This run uses the IHP SG13G2 PDK with a modified .lib file. The gates' delay, capacitance and power values were changed, so the results differ from those of the original IHP SG13G2. The other PDK files (.lef, .gds, wire RC) are unchanged.

File: config.mk
export PLATFORM = ihp-sg13g2
export DESIGN_NAME = microseq
export DESIGN_NICKNAME = d
export VERILOG_FILES = /design/src/rtl/microseq.sv
export SDC_FILE = /design/constraint.sdc
export NUM_CORES = 1
export LEC_CHECK = 0
export BUFFER_PORTS_ARGS = -buffer_cell sg13g2_buf_2
export CAP_MARGIN = 10
export CORE_ASPECT_RATIO = 0.7
export CORE_UTILIZATION = 50
export DETAILED_ROUTE_END_ITERATION = 12
export LIB_FILES = /design/modified/sg13g2_stdcell_typ_1p20V_25C.lib
export PLACE_DENSITY = 0.7
export SLEW_MARGIN = 20
export SYNTH_ARGS = -nofsm -noshare
export SYNTH_HDL_FRONTEND = slang
export SYNTH_SLANG_ARGS = --single-unit
File: constraint.sdc
create_clock -name clk -period 2.8 [get_ports clk]
set_input_delay 0.84 -clock clk [delete_from_list [all_inputs] [get_ports clk]]
set_output_delay 0.84 -clock clk [all_outputs]
set_load 0.03 [all_outputs]
File: src/rtl/microseq.sv
// Am2910-style microprogram next-address sequencer: uPC, loop counter R and a
// DEPTH-entry LIFO for subroutine returns and loop starts.
module microseq #(
    parameter int WIDTH = 12,
    parameter int DEPTH = 5
) (
    input  logic             clk,
    input  logic             reset,
    input  logic [3:0]       I,
    input  logic [WIDTH-1:0] D,
    input  logic             CT,
    input  logic             nCCEN,
    input  logic             CI,
    input  logic             nRLD,
    output logic [WIDTH-1:0] Y,
    output logic             nFULL,
    output logic             nPL,
    output logic             nMAP,
    output logic             nVECT
);
    localparam int SPW = $clog2(DEPTH + 1);

    typedef enum logic [3:0] {
        OP_JZ   = 4'd0,  OP_CJS  = 4'd1,  OP_JMAP = 4'd2,  OP_CJP  = 4'd3,
        OP_PUSH = 4'd4,  OP_JSRP = 4'd5,  OP_CJV  = 4'd6,  OP_JRP  = 4'd7,
        OP_RFCT = 4'd8,  OP_RPCT = 4'd9,  OP_CRTN = 4'd10, OP_CJPP = 4'd11,
        OP_LDCT = 4'd12, OP_LOOP = 4'd13, OP_CONT = 4'd14, OP_TWB  = 4'd15
    } op_e;

    logic [WIDTH-1:0] r_upc;
    logic [WIDTH-1:0] r_cnt;
    logic [SPW-1:0]   r_sp;
    logic [WIDTH-1:0] r_stack [DEPTH];

    logic             w_pass;
    logic             w_rnz;
    logic             w_full;
    logic [WIDTH-1:0] w_top;
    logic [SPW-1:0]   w_wr_idx;
    logic [WIDTH-1:0] w_y;
    logic             w_push;
    logic             w_pop;
    logic             w_clr;
    logic             w_rload;
    logic             w_rdec;

    assign w_pass = nCCEN | CT;
    assign w_rnz  = (r_cnt != '0);
    assign w_full = (r_sp == SPW'(DEPTH));

    // Entry k holds stack level k+1; an empty stack reads as zero.
    always_comb begin
        w_top = '0;
        for (int k = 0; k < DEPTH; k++) begin
            if (r_sp == SPW'(k + 1)) begin
                w_top = r_stack[k];
            end
        end
    end

    // When full, a push overwrites the top entry instead of growing.
    assign w_wr_idx = w_full ? SPW'(DEPTH - 1) : r_sp;

    always_comb begin
        w_y     = r_upc;
        w_push  = 1'b0;
        w_pop   = 1'b0;
        w_clr   = 1'b0;
        w_rload = 1'b0;
        w_rdec  = 1'b0;
        case (op_e'(I))
            OP_JZ: begin
                w_y   = '0;
                w_clr = 1'b1;
            end
            OP_CJS: begin
                if (w_pass) begin
                    w_y    = D;
                    w_push = 1'b1;
                end
            end
            OP_JMAP: w_y = D;
            OP_CJP:  w_y = w_pass ? D : r_upc;
            OP_PUSH: begin
                w_push  = 1'b1;
                w_rload = w_pass;
            end
            OP_JSRP: begin
                w_push = 1'b1;
                w_y    = w_pass ? D : r_cnt;
            end
            OP_CJV: w_y = w_pass ? D : r_upc;
            OP_JRP: w_y = w_pass ? D : r_cnt;
            OP_RFCT: begin
                if (w_rnz) begin
                    w_y    = w_top;
                    w_rdec = 1'b1;
                end else begin
                    w_pop = 1'b1;
                end
            end
            OP_RPCT: begin
                if (w_rnz) begin
                    w_y    = D;
                    w_rdec = 1'b1;
                end
            end
            OP_CRTN: begin
                if (w_pass) begin
                    w_y   = w_top;
                    w_pop = 1'b1;
                end
            end
            OP_CJPP: begin
                if (w_pass) begin
                    w_y   = D;
                    w_pop = 1'b1;
                end
            end
            OP_LDCT: w_rload = 1'b1;
            OP_LOOP: begin
                if (w_pass) begin
                    w_pop = 1'b1;
                end else begin
                    w_y = w_top;
                end
            end
            OP_CONT: w_y = r_upc;
            OP_TWB: begin
                if (w_rnz && !w_pass) begin
                    w_y    = w_top;
                    w_rdec = 1'b1;
                end else if (!w_rnz && !w_pass) begin
                    w_y   = D;
                    w_pop = 1'b1;
                end else begin
                    w_pop = 1'b1;
                end
            end
            default: w_y = r_upc;
        endcase
    end

    assign Y     = w_y;
    assign nFULL = ~w_full;
    assign nMAP  = (I != 4'd2);
    assign nVECT = (I != 4'd6);
    assign nPL   = (I == 4'd2) || (I == 4'd6);

    always_ff @(posedge clk or posedge reset) begin
        if (reset) begin
            r_upc <= '0;
            r_cnt <= '0;
            r_sp  <= '0;
        end else begin
            r_upc <= w_y + WIDTH'(CI);
            // An external R load wins over both decrement and LDCT/PUSH loads.
            if (!nRLD || w_rload) begin
                r_cnt <= D;
            end else if (w_rdec) begin
                r_cnt <= r_cnt - WIDTH'(1);
            end
            if (w_clr) begin
                r_sp <= '0;
            end else if (w_push && !w_full) begin
                r_sp <= r_sp + SPW'(1);
            end else if (w_pop && (r_sp != '0)) begin
                r_sp <= r_sp - SPW'(1);
            end
        end
    end

    generate
        for (genvar gi = 0; gi < DEPTH; gi++) begin : g_stack
            always_ff @(posedge clk or posedge reset) begin
                if (reset) begin
                    r_stack[gi] <= '0;
                end else if (w_push && (w_wr_idx == SPW'(gi))) begin
                    r_stack[gi] <= r_upc;
                end
            end
        end
    endgenerate

endmodule

File: ihp-sg13g2_excerpts/config.mk
# Excerpt of ihp-sg13g2/config.mk
# A value set with ?= is a default, which the design's own settings replace.
export DONT_USE_CELLS += \
sg13g2_lgcp_1 \
sg13g2_sighold \
sg13g2_slgcp_1 \
sg13g2_dfrbp_2
export CORE_MARGIN ?= 17.5
export PLACE_DENSITY ?= 0.65
export MIN_ROUTING_LAYER    ?= Metal2
export MAX_ROUTING_LAYER    ?= Metal5
File: ihp-sg13g2_excerpts/tech.lef
# Excerpt of ihp-sg13g2/lef/sg13g2_tech.lef
LAYER Metal1
  TYPE ROUTING ;
  DIRECTION HORIZONTAL ;
  PITCH 0.42 ;
  WIDTH 0.16 ;
END Metal1
LAYER Metal2
  TYPE ROUTING ;
  DIRECTION VERTICAL ;
  PITCH 0.48 ;
  WIDTH 0.20 ;
END Metal2
LAYER Metal3
  TYPE ROUTING ;
  DIRECTION HORIZONTAL ;
  PITCH 0.42 ;
  WIDTH 0.20 ;
END Metal3
LAYER Metal4
  TYPE ROUTING ;
  DIRECTION VERTICAL ;
  PITCH 0.48 ;
  WIDTH 0.20 ;
END Metal4
LAYER Metal5
  TYPE ROUTING ;
  DIRECTION HORIZONTAL ;
  PITCH 0.42 ;
  WIDTH 0.20 ;
END Metal5
# Excerpt of ihp-sg13g2/lef/sg13g2_stdcell.lef
SITE CoreSite
  CLASS CORE ;
  SIZE 0.48 BY 3.78 ;
END CoreSite
File: ihp-sg13g2_excerpts/setRC.tcl
# Excerpt of ihp-sg13g2/setRC.tcl
# kohm/um and pF/um, for estimates until the routed wires are extracted.
set_layer_rc -layer Metal2 -resistance 2.53519E-03 -capacitance 1.69121E-04
set_layer_rc -layer Metal3 -resistance 1.54329E-03 -capacitance 1.82832E-04
set_layer_rc -layer Metal4 -resistance 6.31424E-04 -capacitance 1.66454E-04
set_layer_rc -layer Metal5 -resistance 6.84051E-04 -capacitance 8.57431E-05
set_wire_rc -signal -resistance 2.07259E-03 -capacitance 1.73072E-04
set_wire_rc -clock -resistance 2.48603E-03 -capacitance 1.44812E-04
File: ihp-sg13g2_excerpts/modified/cells.lib
/* modified .lib (not the original values) */
/* An excerpt, not the whole library; the values are the modified ones that the flow read. It holds,
   for a selection of cell families, the type with the most total area after synthesis of the first
   run. It also covers part of the worst setup path after layout of the first run. Delay tables are
   given for some arcs of that path, cut to the rows and columns near its slews and loads. Of an
   arc's conditions, only those that set its delay on the path are kept. Further tables are
   examples, with their first few index points only. Everything else is left out. */
/* /design/modified/sg13g2_stdcell_typ_1p20V_25C.lib (modified) */
library (sg13g2_stdcell_typ_1p20V_25C) {
  delay_model : table_lookup;
  capacitive_load_unit (1,pf);
  leakage_power_unit : "1pW";
  time_unit : "1ns";
  voltage_unit : "1V";
  nom_voltage : 1.2;
  power_lut_template (POWER_7x7ds1) {
    variable_1 : input_transition_time;
    variable_2 : total_output_net_capacitance;
  }
  lu_table_template (TIMING_DELAY_7x7ds1) {
    variable_1 : input_net_transition;
    variable_2 : total_output_net_capacitance;
  }
  power_lut_template (passive_POWER_7x1ds1) {
    variable_1 : input_transition_time;
  }
  cell (sg13g2_a21oi_1) {
    area : 9.072;
    cell_leakage_power : 104.174;
    pin (Y) {
      direction : "output";
      function : "!((A1*A2)+B1)";
      max_capacitance : 0.3;
    }
    pin (A1) {
      direction : "input";
      capacitance : 0.00280295;
    }
    pin (A2) {
      direction : "input";
      capacitance : 0.00283603;
    }
    pin (B1) {
      direction : "input";
      capacitance : 0.00267681;
    }
  }
  cell (sg13g2_a221oi_1) {
    area : 14.5152;
    pin (Y) {
      direction : "output";
      function : "!((A1*A2)+(B1*B2)+C1)";
      max_capacitance : 0.3;
      timing () {
        related_pin : "A2";
        timing_sense : negative_unate;
        timing_type : combinational;
        when : "(A1 * B1 * !B2 * !C1)";
        cell_rise (TIMING_DELAY_7x7ds1) {
          index_1 ("0.0186, 0.0966");
          index_2 ("0.001, 0.0234, 0.039");
          values ( \
            "0.100828, 0.270537, 0.387183", \
            "0.126555, 0.297333, 0.414154" \
          );
        }
      }
    }
    pin (A1) {
      direction : "input";
      capacitance : 0.00275889;
    }
    pin (A2) {
      direction : "input";
      capacitance : 0.0027923;
    }
    pin (B1) {
      direction : "input";
      capacitance : 0.00271981;
    }
    pin (B2) {
      direction : "input";
      capacitance : 0.00280915;
    }
    pin (C1) {
      direction : "input";
      capacitance : 0.00265599;
    }
  }
  cell (sg13g2_and2_1) {
    area : 9.072;
    cell_leakage_power : 79.8138;
    pin (X) {
      direction : "output";
      function : "(A*B)";
      max_capacitance : 0.3;
      timing () {
        related_pin : "A";
        timing_sense : positive_unate;
        timing_type : combinational;
        cell_rise (TIMING_DELAY_7x7ds1) {
          index_1 ("0.0186, 0.0966");
          index_2 ("0.001, 0.0234, 0.039");
          values ( \
            "0.0609937, 0.124275, 0.164482", \
            "0.0906082, 0.154785, 0.194922" \
          );
        }
      }
    }
    pin (A) {
      direction : "input";
      capacitance : 0.00188149;
    }
    pin (B) {
      direction : "input";
      capacitance : 0.00187673;
    }
  }
  cell (sg13g2_buf_1) {
    area : 7.2576;
    cell_leakage_power : 78.3251;
    pin (X) {
      direction : "output";
      function : "A";
      max_capacitance : 0.3;
      timing () {
        related_pin : "A";
        timing_sense : positive_unate;
        timing_type : combinational;
        cell_rise (TIMING_DELAY_7x7ds1) {
          index_1 ("0.0186, 0.0966, 0.174");
          index_2 ("0.001, 0.0234, 0.039");
          values ( \
            "0.054671, 0.126847, 0.17478", \
            "0.0912717, 0.164151, 0.212163", \
            "0.114167, 0.187857, 0.235777" \
          );
        }
      }
    }
    pin (A) {
      direction : "input";
      capacitance : 0.00237656;
    }
  }
  cell (sg13g2_dfrbpq_1) {
    area : 48.9888;
    cell_leakage_power : 464.57;
    pin (Q) {
      direction : "output";
      function : "IQ";
      max_capacitance : 0.3;
      timing () {
        related_pin : "CLK";
        timing_sense : non_unate;
        timing_type : rising_edge;
        cell_rise (TIMING_DELAY_7x7ds1) {
          index_1 ("0.0186, 0.0966, 0.174");
          index_2 ("0.001, 0.0234");
          values ( \
            "0.157875, 0.223772", \
            "0.195822, 0.262299", \
            "0.221748, 0.288102" \
          );
        }
      }
    }
    pin (CLK) {
      direction : "input";
      capacitance : 0.00191108;
      internal_power () {
        rise_power (passive_POWER_7x1ds1) {
          index_1 ("0.0186, 0.0966, 0.174");
          values ( \
            "0.0123724, 0.0119398, 0.0119693" \
          );
        }
      }
    }
    pin (D) {
      direction : "input";
      capacitance : 0.000979538;
    }
    pin (RESET_B) {
      direction : "input";
      capacitance : 0.0035098;
    }
    ff (IQ,IQN) {
      clear : "RESET_B'";
      clocked_on : "CLK";
      next_state : "D";
    }
  }
  cell (sg13g2_inv_1) {
    area : 5.4432;
    cell_leakage_power : 66.1534;
    pin (Y) {
      direction : "output";
      function : "!(A)";
      max_capacitance : 0.3;
      timing () {
        related_pin : "A";
        timing_sense : negative_unate;
        timing_type : combinational;
        cell_rise (TIMING_DELAY_7x7ds1) {
          index_1 ("0.0186, 0.0966");
          index_2 ("0.001, 0.0234");
          values ( \
            "0.0133671, 0.055183", \
            "0.0258917, 0.0827964" \
          );
        }
      }
    }
    pin (A) {
      direction : "input";
      capacitance : 0.00286745;
    }
  }
  cell (sg13g2_mux2_1) {
    area : 18.144;
    cell_leakage_power : 219.242;
    pin (X) {
      direction : "output";
      function : "(!S*A0)+(S*A1)";
      max_capacitance : 0.3;
      timing () {
        related_pin : "A0";
        timing_sense : positive_unate;
        timing_type : combinational;
        cell_rise (TIMING_DELAY_7x7ds1) {
          index_1 ("0.0186, 0.0966, 0.174");
          index_2 ("0.001, 0.0234");
          values ( \
            "0.074652, 0.141382", \
            "0.108209, 0.175254", \
            "0.131045, 0.198933" \
          );
        }
      }
      internal_power () {
        related_pin : "S";
        rise_power (POWER_7x7ds1) {
          index_1 ("0.0186, 0.0966");
          index_2 ("0.001, 0.0234, 0.039");
          values ( \
            "0.00780602, 0.00813334, 0.00815699", \
            "0.00772747, 0.00803819, 0.00808841" \
          );
        }
      }
    }
    pin (A0) {
      direction : "input";
      capacitance : 0.00286397;
    }
    pin (A1) {
      direction : "input";
      capacitance : 0.00297115;
    }
    pin (S) {
      direction : "input";
      capacitance : 0.00520182;
    }
  }
  cell (sg13g2_nand2_1) {
    area : 7.2576;
    cell_leakage_power : 83.683;
    pin (Y) {
      direction : "output";
      function : "!(A*B)";
      max_capacitance : 0.3;
      timing () {
        related_pin : "A";
        timing_sense : negative_unate;
        timing_type : combinational;
        cell_fall (TIMING_DELAY_7x7ds1) {
          index_1 ("0.0186, 0.0966");
          index_2 ("0.001, 0.0234, 0.039");
          values ( \
            "0.0223105, 0.0918651, 0.139033", \
            "0.0391691, 0.122543, 0.170331" \
          );
        }
      }
    }
    pin (A) {
      direction : "input";
      capacitance : 0.00239532;
    }
    pin (B) {
      direction : "input";
      capacitance : 0.00247184;
    }
  }
  cell (sg13g2_nor2_1) {
    area : 7.2576;
    cell_leakage_power : 65.5096;
    pin (Y) {
      direction : "output";
      function : "!(A+B)";
      max_capacitance : 0.3;
    }
    pin (A) {
      direction : "input";
      capacitance : 0.00212848;
    }
    pin (B) {
      direction : "input";
      capacitance : 0.00204334;
    }
  }
  cell (sg13g2_nor3_2) {
    area : 16.3296;
    pin (Y) {
      direction : "output";
      function : "!(A+B+C)";
      max_capacitance : 0.6;
      timing () {
        related_pin : "C";
        timing_sense : negative_unate;
        timing_type : combinational;
        cell_rise (TIMING_DELAY_7x7ds1) {
          index_1 ("0.0186, 0.0966");
          index_2 ("0.001, 0.0468, 0.078");
          values ( \
            "0.0333345, 0.182539, 0.281346", \
            "0.0500597, 0.203644, 0.302968" \
          );
        }
      }
    }
    pin (A) {
      direction : "input";
      capacitance : 0.00403178;
    }
    pin (B) {
      direction : "input";
      capacitance : 0.00402626;
    }
    pin (C) {
      direction : "input";
      capacitance : 0.00390029;
    }
  }
  cell (sg13g2_o21ai_1) {
    area : 9.072;
    cell_leakage_power : 94.98;
    pin (Y) {
      direction : "output";
      function : "!((A1+A2)*B1)";
      max_capacitance : 0.3;
      timing () {
        related_pin : "A2";
        timing_sense : negative_unate;
        timing_type : combinational;
        cell_fall (TIMING_DELAY_7x7ds1) {
          index_1 ("0.0186, 0.0966");
          index_2 ("0.001, 0.0234, 0.039");
          values ( \
            "0.0322444, 0.109612, 0.162245", \
            "0.0513038, 0.138368, 0.191681" \
          );
        }
      }
      internal_power () {
        related_pin : "B1";
        rise_power (POWER_7x7ds1) {
          index_1 ("0.0186, 0.0966, 0.174");
          index_2 ("0.001, 0.0234");
          values ( \
            "0.0022785, 0.00296946", \
            "0.00207216, 0.00265191", \
            "0.00227165, 0.00245729" \
          );
        }
      }
    }
    pin (A1) {
      direction : "input";
      capacitance : 0.00236009;
    }
    pin (A2) {
      direction : "input";
      capacitance : 0.00233842;
    }
    pin (B1) {
      direction : "input";
      capacitance : 0.00224674;
    }
  }
  cell (sg13g2_or2_1) {
    area : 9.072;
    cell_leakage_power : 80.4265;
    pin (X) {
      direction : "output";
      function : "(A+B)";
      max_capacitance : 0.3;
    }
    pin (A) {
      direction : "input";
      capacitance : 0.00222187;
    }
    pin (B) {
      direction : "input";
      capacitance : 0.00206741;
    }
  }
  cell (sg13g2_or4_1) {
    area : 14.5152;
    pin (X) {
      direction : "output";
      function : "(A+B+C+D)";
      max_capacitance : 0.3;
      timing () {
        related_pin : "D";
        timing_sense : positive_unate;
        timing_type : combinational;
        cell_rise (TIMING_DELAY_7x7ds1) {
          index_1 ("0.0966, 0.174");
          index_2 ("0.001, 0.0234");
          values ( \
            "0.0841454, 0.144077", \
            "0.104958, 0.166148" \
          );
        }
      }
    }
    pin (A) {
      direction : "input";
      capacitance : 0.00232906;
    }
    pin (B) {
      direction : "input";
      capacitance : 0.00224744;
    }
    pin (C) {
      direction : "input";
      capacitance : 0.00221795;
    }
    pin (D) {
      direction : "input";
      capacitance : 0.00214406;
    }
  }
  cell (sg13g2_xor2_1) {
    area : 14.5152;
    cell_leakage_power : 205.147;
    pin (X) {
      direction : "output";
      function : "(A^B)";
      max_capacitance : 0.3;
      timing () {
        related_pin : "A";
        timing_sense : non_unate;
        timing_type : combinational;
        cell_rise (TIMING_DELAY_7x7ds1) {
          index_1 ("0.0186, 0.0966");
          index_2 ("0.001, 0.0234, 0.039");
          values ( \
            "0.0599007, 0.19448, 0.286654", \
            "0.0890864, 0.228242, 0.320716" \
          );
        }
      }
    }
    pin (A) {
      direction : "input";
      capacitance : 0.00453876;
    }
    pin (B) {
      direction : "input";
      capacitance : 0.00405713;
    }
  }
}
# results with the modified .lib
# Cells and area after synthesis of the first run, for the excerpt's cell types
# synth_cell_usage
cell	count	area_um2
dfrbpq_1	87	4262.0
mux2_1	63	1143.1
o21ai_1	38	344.7
a21oi_1	37	335.7
nand2_1	45	326.6
nor2_1	34	246.8
a221oi_1	14	203.2
buf_1	26	188.7
xor2_1	11	159.7
inv_1	28	152.4
and2_1	14	127.0
or2_1	12	108.9
or4_1	7	101.6
nor3_2	2	32.7
other types (16)	125	1386.9
total	543	9119.9

# Slew, load and delay along the final worst setup path of the first run
# Extracted parasitics: loads include the wires, and delays are computed at the effective capacitance, not at the whole load.
# layout_launch
path_kind	input to output
port_arrival_ns	0.8400
# layout_path_arcs
cell	pins	edges	input_wire_delay_ns	input_transition_ns	fanout	output_load_pF	cell_delay_ns	out_arrival_ns
buf_2	A -> X	rise -> rise	0.0000	0.0001	8	0.0319	0.1036	0.9436
buf_1	A -> X	rise -> rise	0.0003	0.0810	4	0.0166	0.1344	1.0783
nand2_1	A -> Y	rise -> fall	0.0001	0.0836	3	0.0110	0.0727	1.1511
nor3_2	C -> Y	fall -> rise	0.0001	0.0602	3	0.0154	0.0897	1.2409
o21ai_1	A2 -> Y	rise -> fall	0.0002	0.0960	2	0.0129	0.0972	1.3383
buf_2	A -> X	fall -> fall	0.0003	0.0797	6	0.0289	0.1400	1.4786
a221oi_1	A2 -> Y	fall -> rise	0.0005	0.0629	1	0.0048	0.1447	1.6238
or4_1	D -> X	rise -> rise	0.0000	0.1087	2	0.0169	0.1300	1.7538
buf_2	A -> X	rise -> rise	0.0004	0.0707	1	0.0332	0.1437	1.8980
# layout_path_end
arrival_ns	1.8984
required_time_ns	1.9600
setup_slack_ns	0.0616

# results with the modified .lib
==> impl_metrics.ini, run 1 <==
[outcome]
run_status = finished, violations left
violations = fanout limit

[layout]
nets = 646
antennaDiodeCount = 0
layout.cells.non_filler = 631
layout_commonest_cell = dfrbpq_1
fill_cells = 916
area_growth_pct = 14.1
drive_above_1_share_pct = 12.0
multi_input_area_um2 = 4220
layout_common_cells = 87 x dfrbpq_1, 74 x buf_1, 62 x mux2_1, 45 x nand2_1, 45 x buf_2
seq_area_um2 = 4260

[yosys]
ys_ff_latch = 87
syn-instance-count = 543
synthSimpleGateAreaFrac_pct = 16.5
synth_compound_area_share_pct = 13.8
syn_avg_cell_area_um2 = 16.8
synth_cell_types = 30
muxShareOfSynthArea_pct = 12.5
yosys_warnings = 1
netlist.top_cell.by_area = dfrbpq_1
synthXorXnorAreaFrac_pct = 3.18
synth.area.top_cells = dfrbpq_1 47%, mux2_1 13%, o21ai_1 3.8%
syn-num-nets = 565
seq_area_frac_synth_pct = 46.7
synth_area_um2 = 9120
synth_top_area_share_pct = 46.7
synth_comb_area_leader = simple AND/OR/NAND/NOR gates

[timing]
rsz0062_at_grt = no
finalCritPeriodShare_pct = 97.8
min_period_ns = 2.74
fin_setup_tns_ns = 0
finClkSkew_ns = 0.0250
tightest_slew_ns = 0.353
setup_viol = 0
drv_fanout = 1
maxSlewHeadroom_pct = 85.9
finalMaxSlewViolations = 0
hold_viol = 0
max_freq_mhz = 365

[place]
placed_cells = 600
gp_congestion = 0.528
buffer_ports.inserted = 37
dp_hpwl_mm = 14.9

[floorplanning]
dieArea_um2 = 29100
start_util_pct = 51.7
ios = 38
rows = 29
die_x_um = 196
core_um2 = 17600
tap_cells = 0
die_h_um = 148

[critical_path]
critical_path_peak_fanout = 8
critPathRequiredTime_ns = 1.96
arrival_ns = 1.90
crit_type = primary input to output port
worstSetupEndpointType = output port
start_kind = primary input

[clock_network]
path_clk_slew_ns = 0.03
htree_num_levels = 4
cts_made_buffers = 17
cts_sinks = 87
cts_root_buf = buf_8
cts_buffer_depth = 2
clk_latency_ns = 0.35
cts_tree = done

[grt]
grt_max_degree = 17
grt_pass1_vias = 4528
antenna_found_initial = 0
grtUsageTotal_pct = 9.12
grt_overflow = 0
grt_pass1_wl_mm = 30.2

[routing]
wire_per_inst_um = 30.5
routed_wl_mm = 19.3
drt_iter0_drc = 311
vias = 4323
drtPass1Iterations = 5
detail-route-antenna-nets = 0
vias_per_cell = 6.85
drc = 0

[pwr]
p_per_area_nw_per_um2 = 452
peakVddDrop_uv = 5040
p_leak_nw = 424

[worst_hold_path]
hold_path.class = flip-flop to flip-flop

[job]
max_cap_viol_count = 0
==> stage by stage <==
step	setup WS [ns]	hold WS [ns]	total power [mW]	utilization, %	instance area, um2
4_1_cts	0.0187	0.262	4.70	58.5	10300
2_1_floorplan	0.148	0.240	3.32	-	9120
3_3_place_gp	0.0538	0.249	3.55	53.9	9500
3_5_place_dp	0.0226	0.253	3.59	53.9	9500
5_1_grt	0.000616	0.271	4.89	59.1	10400
6_report	0.0615	0.261	4.71	59.1	10400
==> where the power goes <==
part | internal [mW] | switching (mW) | total [mW]
registers | 2.54 | 0.188 | 2.73
clock network | 0.744 | 0.361 | 1.11
logic | 0.438 | 0.439 | 0.877
==> registers in the layout, indices dropped and copies added, names as in the netlist <==
| register | flops |
|---|---|
| r_stack | 60 |
| r_sp | 3 |
| r_cnt | 12 |
| r_upc | 12 |
==> routing by layer <==
metal	track usage (%)	vias up	routed length, um
Metal5	0	-	81
Metal3	16.0	131	9560
Metal2	21.1	2051	9030
Metal1	-	2135	-
Metal4	0	6	584
==> logic make-up (layout without fill, tap and decap cells) <==
group | Yosys count | in the layout
xor gates and xnor gates | 20 | 20
and+or+nand+nor | 169 | 169
DFF | 87 | 87
buffers and inverters | 81 | 169
AOI/OAI and AO/OA | 123 | 123
muxes | 63 | 63
==> critical path, cell delays in order <==
cell and delay, ns:
buf_2 0.10, buf_1 0.13, nand2_1 0.07, nor3_2 0.09, o21ai_1 0.10, buf_2 0.14, a221oi_1 0.14, or4_1 0.13
buf_2 0.14
==> synth_stat cells, drive strengths merged <==
library cell,count
buf,53
nand3,9
a22oi,30
xnor2,9
nand2b,4
xor2,11
a221oi,14
mux2,63
or3,1
or4,7
nor2,34
nor2b,12
and3,2
nor3,18
and2,14
nand4,4
dfrbpq,87
nand2,45
nor4,7
o21ai,38
a21oi,38
a21o,3
or2,12
inv,28
==> worst paths after layout <==
check,startpoint,endpoint,slack (ns),cells past startpoint
max in group asynchronous,reset,r_stack[25],1.34,5
max,I[2],Y[0],0.06,9
min reg2reg,r_stack[2],r_stack[2],0.26,2
max reg2reg,r_sp[0],r_upc[11],0.54,12
min,r_stack[2],r_stack[2],0.26,2
min in group asynchronous,reset,r_stack[42],0.78,2
==> final cells by class <==
class	instances	area share, %
sequential	87	40.9
multi-input combinational	375	40.5
inverter	28	1.46
clock buffer	26	7.83
timing repair buffer	115	9.24
==> repair_timing <==
action | in CTS | in global routing
setup buffers | 0 | 5
hold buffers | 0 | 0
endpoints found under the setup margin | 1 | 12
resized for setup | 1 | 11
pin swaps | 0 | 4
endpoints found under the hold margin | 0 | 0
Note: power is estimated with default switching activity, not from simulation.
==> run 2, diff against run 1 <==
--- a/config.mk
+++ b/config.mk
@@ -12,6 +12,7 @@
 export DETAILED_ROUTE_END_ITERATION = 12
 export LIB_FILES = /design/modified/sg13g2_stdcell_typ_1p20V_25C.lib
 export PLACE_DENSITY = 0.7
+export REMOVE_ABC_BUFFERS = 1
 export SLEW_MARGIN = 20
 export SYNTH_ARGS = -nofsm -noshare
 export SYNTH_HDL_FRONTEND = slang
# results with the modified .lib
==> run 2 against run 1 <==
  * The run ends with fanout limit, setup timing unresolved
  * Design area grew 2.5%
  * Cell count up 1.4%
  * Flip-flop and latch count unchanged
  * Hold slack lost 0.0011 ns
  * Count of clock-buffer cells in the layout unchanged
  * Non-clock buffer count up 9
  * Wire length fell by 1.5%
  * Total power increased by 0.18%
  * Core utilization rose by 1.5 points
  * Critical path type unchanged
==> impl_metrics.ini, run 2 (synthesis results as in run 1) <==
[routing]
wl_metal3_mm = 9.72
detail-route-antenna-nets = 0
wl_metal4_um = 587
drt_iter0_drc = 281
vias_per_cell = 6.81
vias = 4360
drtPass1Iterations = 4
drc = 0
routed_wl_mm = 19.0
wl_metal2_mm = 8.66
wire_per_inst_um = 29.6

[grt]
grt_max_degree = 17
grt_overflow = 0
antenna_found_initial = 0
grt_pass1_vias = 4580
grt_pass1_wl_mm = 30.3
grtUsageTotal_pct = 9.03

[pwr]
p_leak_nw = 414
p_clk_share_pct = 23.5
seq_power_share_pct = 57.8
peakVddDrop_uv = 8550
swShare_pct = 20.7
p_comb_share_pct = 18.7
intPower_mw = 3.74
p_per_area_nw_per_um2 = 442
power.switching_mw = 0.979

[place]
buffer_ports.inserted = 37
placed_cell_area_um2 = 9590
gp_congestion = 0.480
dp_hpwl_mm = 14.6

[timing]
drv_fanout = 1
max_freq_mhz = 354
hold_viol = 0
setup_ws_ns = -0.0247
finClkSkew_ns = 0.00633
rsz0062_at_grt = yes
fin_setup_tns_ns = -0.0331
setup_viol = 3
min_period_ns = 2.82
maxSlewHeadroom_pct = 79.9
finalMaxSlewViolations = 0
tightest_slew_ns = 0.505
hold_slack_ns = 0.260
finalCritPeriodShare_pct = 101

[critical_path]
critPathRequiredTime_ns = 1.96
crit_type = primary input to output port
reg2regPathDepth = 11
arrival_ns = 1.98
start_kind = primary input
worstSetupEndpointType = output port
critical_path_peak_fanout = 5

[layout]
antennaDiodeCount = 0
fill_cells = 913
layout_common_cells = 87 x dfrbpq_1, 82 x buf_1, 63 x mux2_1, 44 x nand2_1, 38 x o21ai_1
largest_register = r_stack
final_area_um2 = 10700
area_growth_pct = 16.9
multi_input_area_um2 = 4240
layout_commonest_cell = dfrbpq_1
reg_top3 = r_stack: 60 flops, r_cnt: 12 flops, r_upc: 12 flops
utilization_pct = 60.5
seq_area_um2 = 4260
drive_above_1_share_pct = 12.8
nets = 655
largest_register_ff_count = 60

[clock_network]
clk_latency_ns = 0.34
path_clk_slew_ns = 0.03
cts_root_buf = buf_8
cts_hold_buf = 0
cts_sinks = 87
cts_made_buffers = 17
htree_num_levels = 4
cts_buffer_depth = 2
cts_tree = done

[floorplanning]
dieArea_um2 = 29100
start_util_pct = 51.7
die_x_um = 196
ios = 38
die_h_um = 148
core_um2 = 17600
tap_cells = 0
rows = 29

[job]
max_cap_viol_count = 0

[outcome]
run_status = finished, violations left
violations = fanout limit, setup timing

[worst_hold_path]
hold_path.class = flip-flop to flip-flop
hold_depth = 2
==> run 2: cell count changes in the layout (fill, tap and decap cells not counted), moves of 2 or more <==
cell	delta
a21oi_2	+3
a21oi_1	-3
nor2b_1	-2
buf_1	+8
buf_2	-10
buf_4	+2
buf_8	+8
nor2b_2	+2
==> run 2: power groups by stage <==
stage | clock network [mW] | registers [mW] | logic (mW)
detailed placement | 0 | 2.74 | 0.841
floorplan | 0 | 2.69 | 0.579
finish | 1.11 | 2.73 | 0.882
global route | 1.18 | 2.77 | 0.967
global placement | 0 | 2.73 | 0.825
CTS | 1.12 | 2.73 | 0.851
==> run 2: metrics by stage <==
stage	setup slack (ns)	std cells	power (mW)
global placement	-0.0430	606	3.56
CTS	0.00631	632	4.70
detailed placement	-0.0890	606	3.58
floorplan	0.167	490	3.27
global route	-0.100	640	4.92
finish	-0.0247	640	4.72
==> run 2: worst max-delay path: stages <==
cell	delay, ns
buf_16	0.06
nor2_2	0.09
buf_8	0.11
nand2b_1	0.05
a221oi_1	0.23
buf_4	0.21
a21oi_2	0.05
or4_1	0.22
buf_8	0.11
==> run 2: final timing paths <==
path                        startpoint          end  slack [ns]
min reg2reg                r_stack[15]  r_stack[15]        0.26
min                        r_stack[15]  r_stack[15]        0.26
max reg2reg                    r_sp[1]    r_upc[11]        0.59
max in group asynchronous        reset     r_upc[0]        1.41
max                                 CT         Y[2]       -0.02
min in group asynchronous        reset  r_stack[52]        0.75
==> run 2: area by class of cell <==
class | instances | area share [%]
sequential | 87 | 40.0
multi-input combinational | 375 | 39.8
timing repair buffer | 124 | 11.2
clock buffer | 26 | 7.64
inverter | 28 | 1.43
==> run 2: timing repair <==
action	in CTS	in global routing
setup buffers	0	8
gates resized for setup	2	23
pin swaps	1	14
endpoints found under the setup margin	7	11
==> run 2: per-layer routing <==
| metal | global-route usage, % | part of all wire (%) |
|---|---|---|
| Metal5 | 0 | 0 |
| Metal4 | 0.141 | 3.1 |
| Metal3 | 16.6 | 51 |
| Metal2 | 19.7 | 46 |
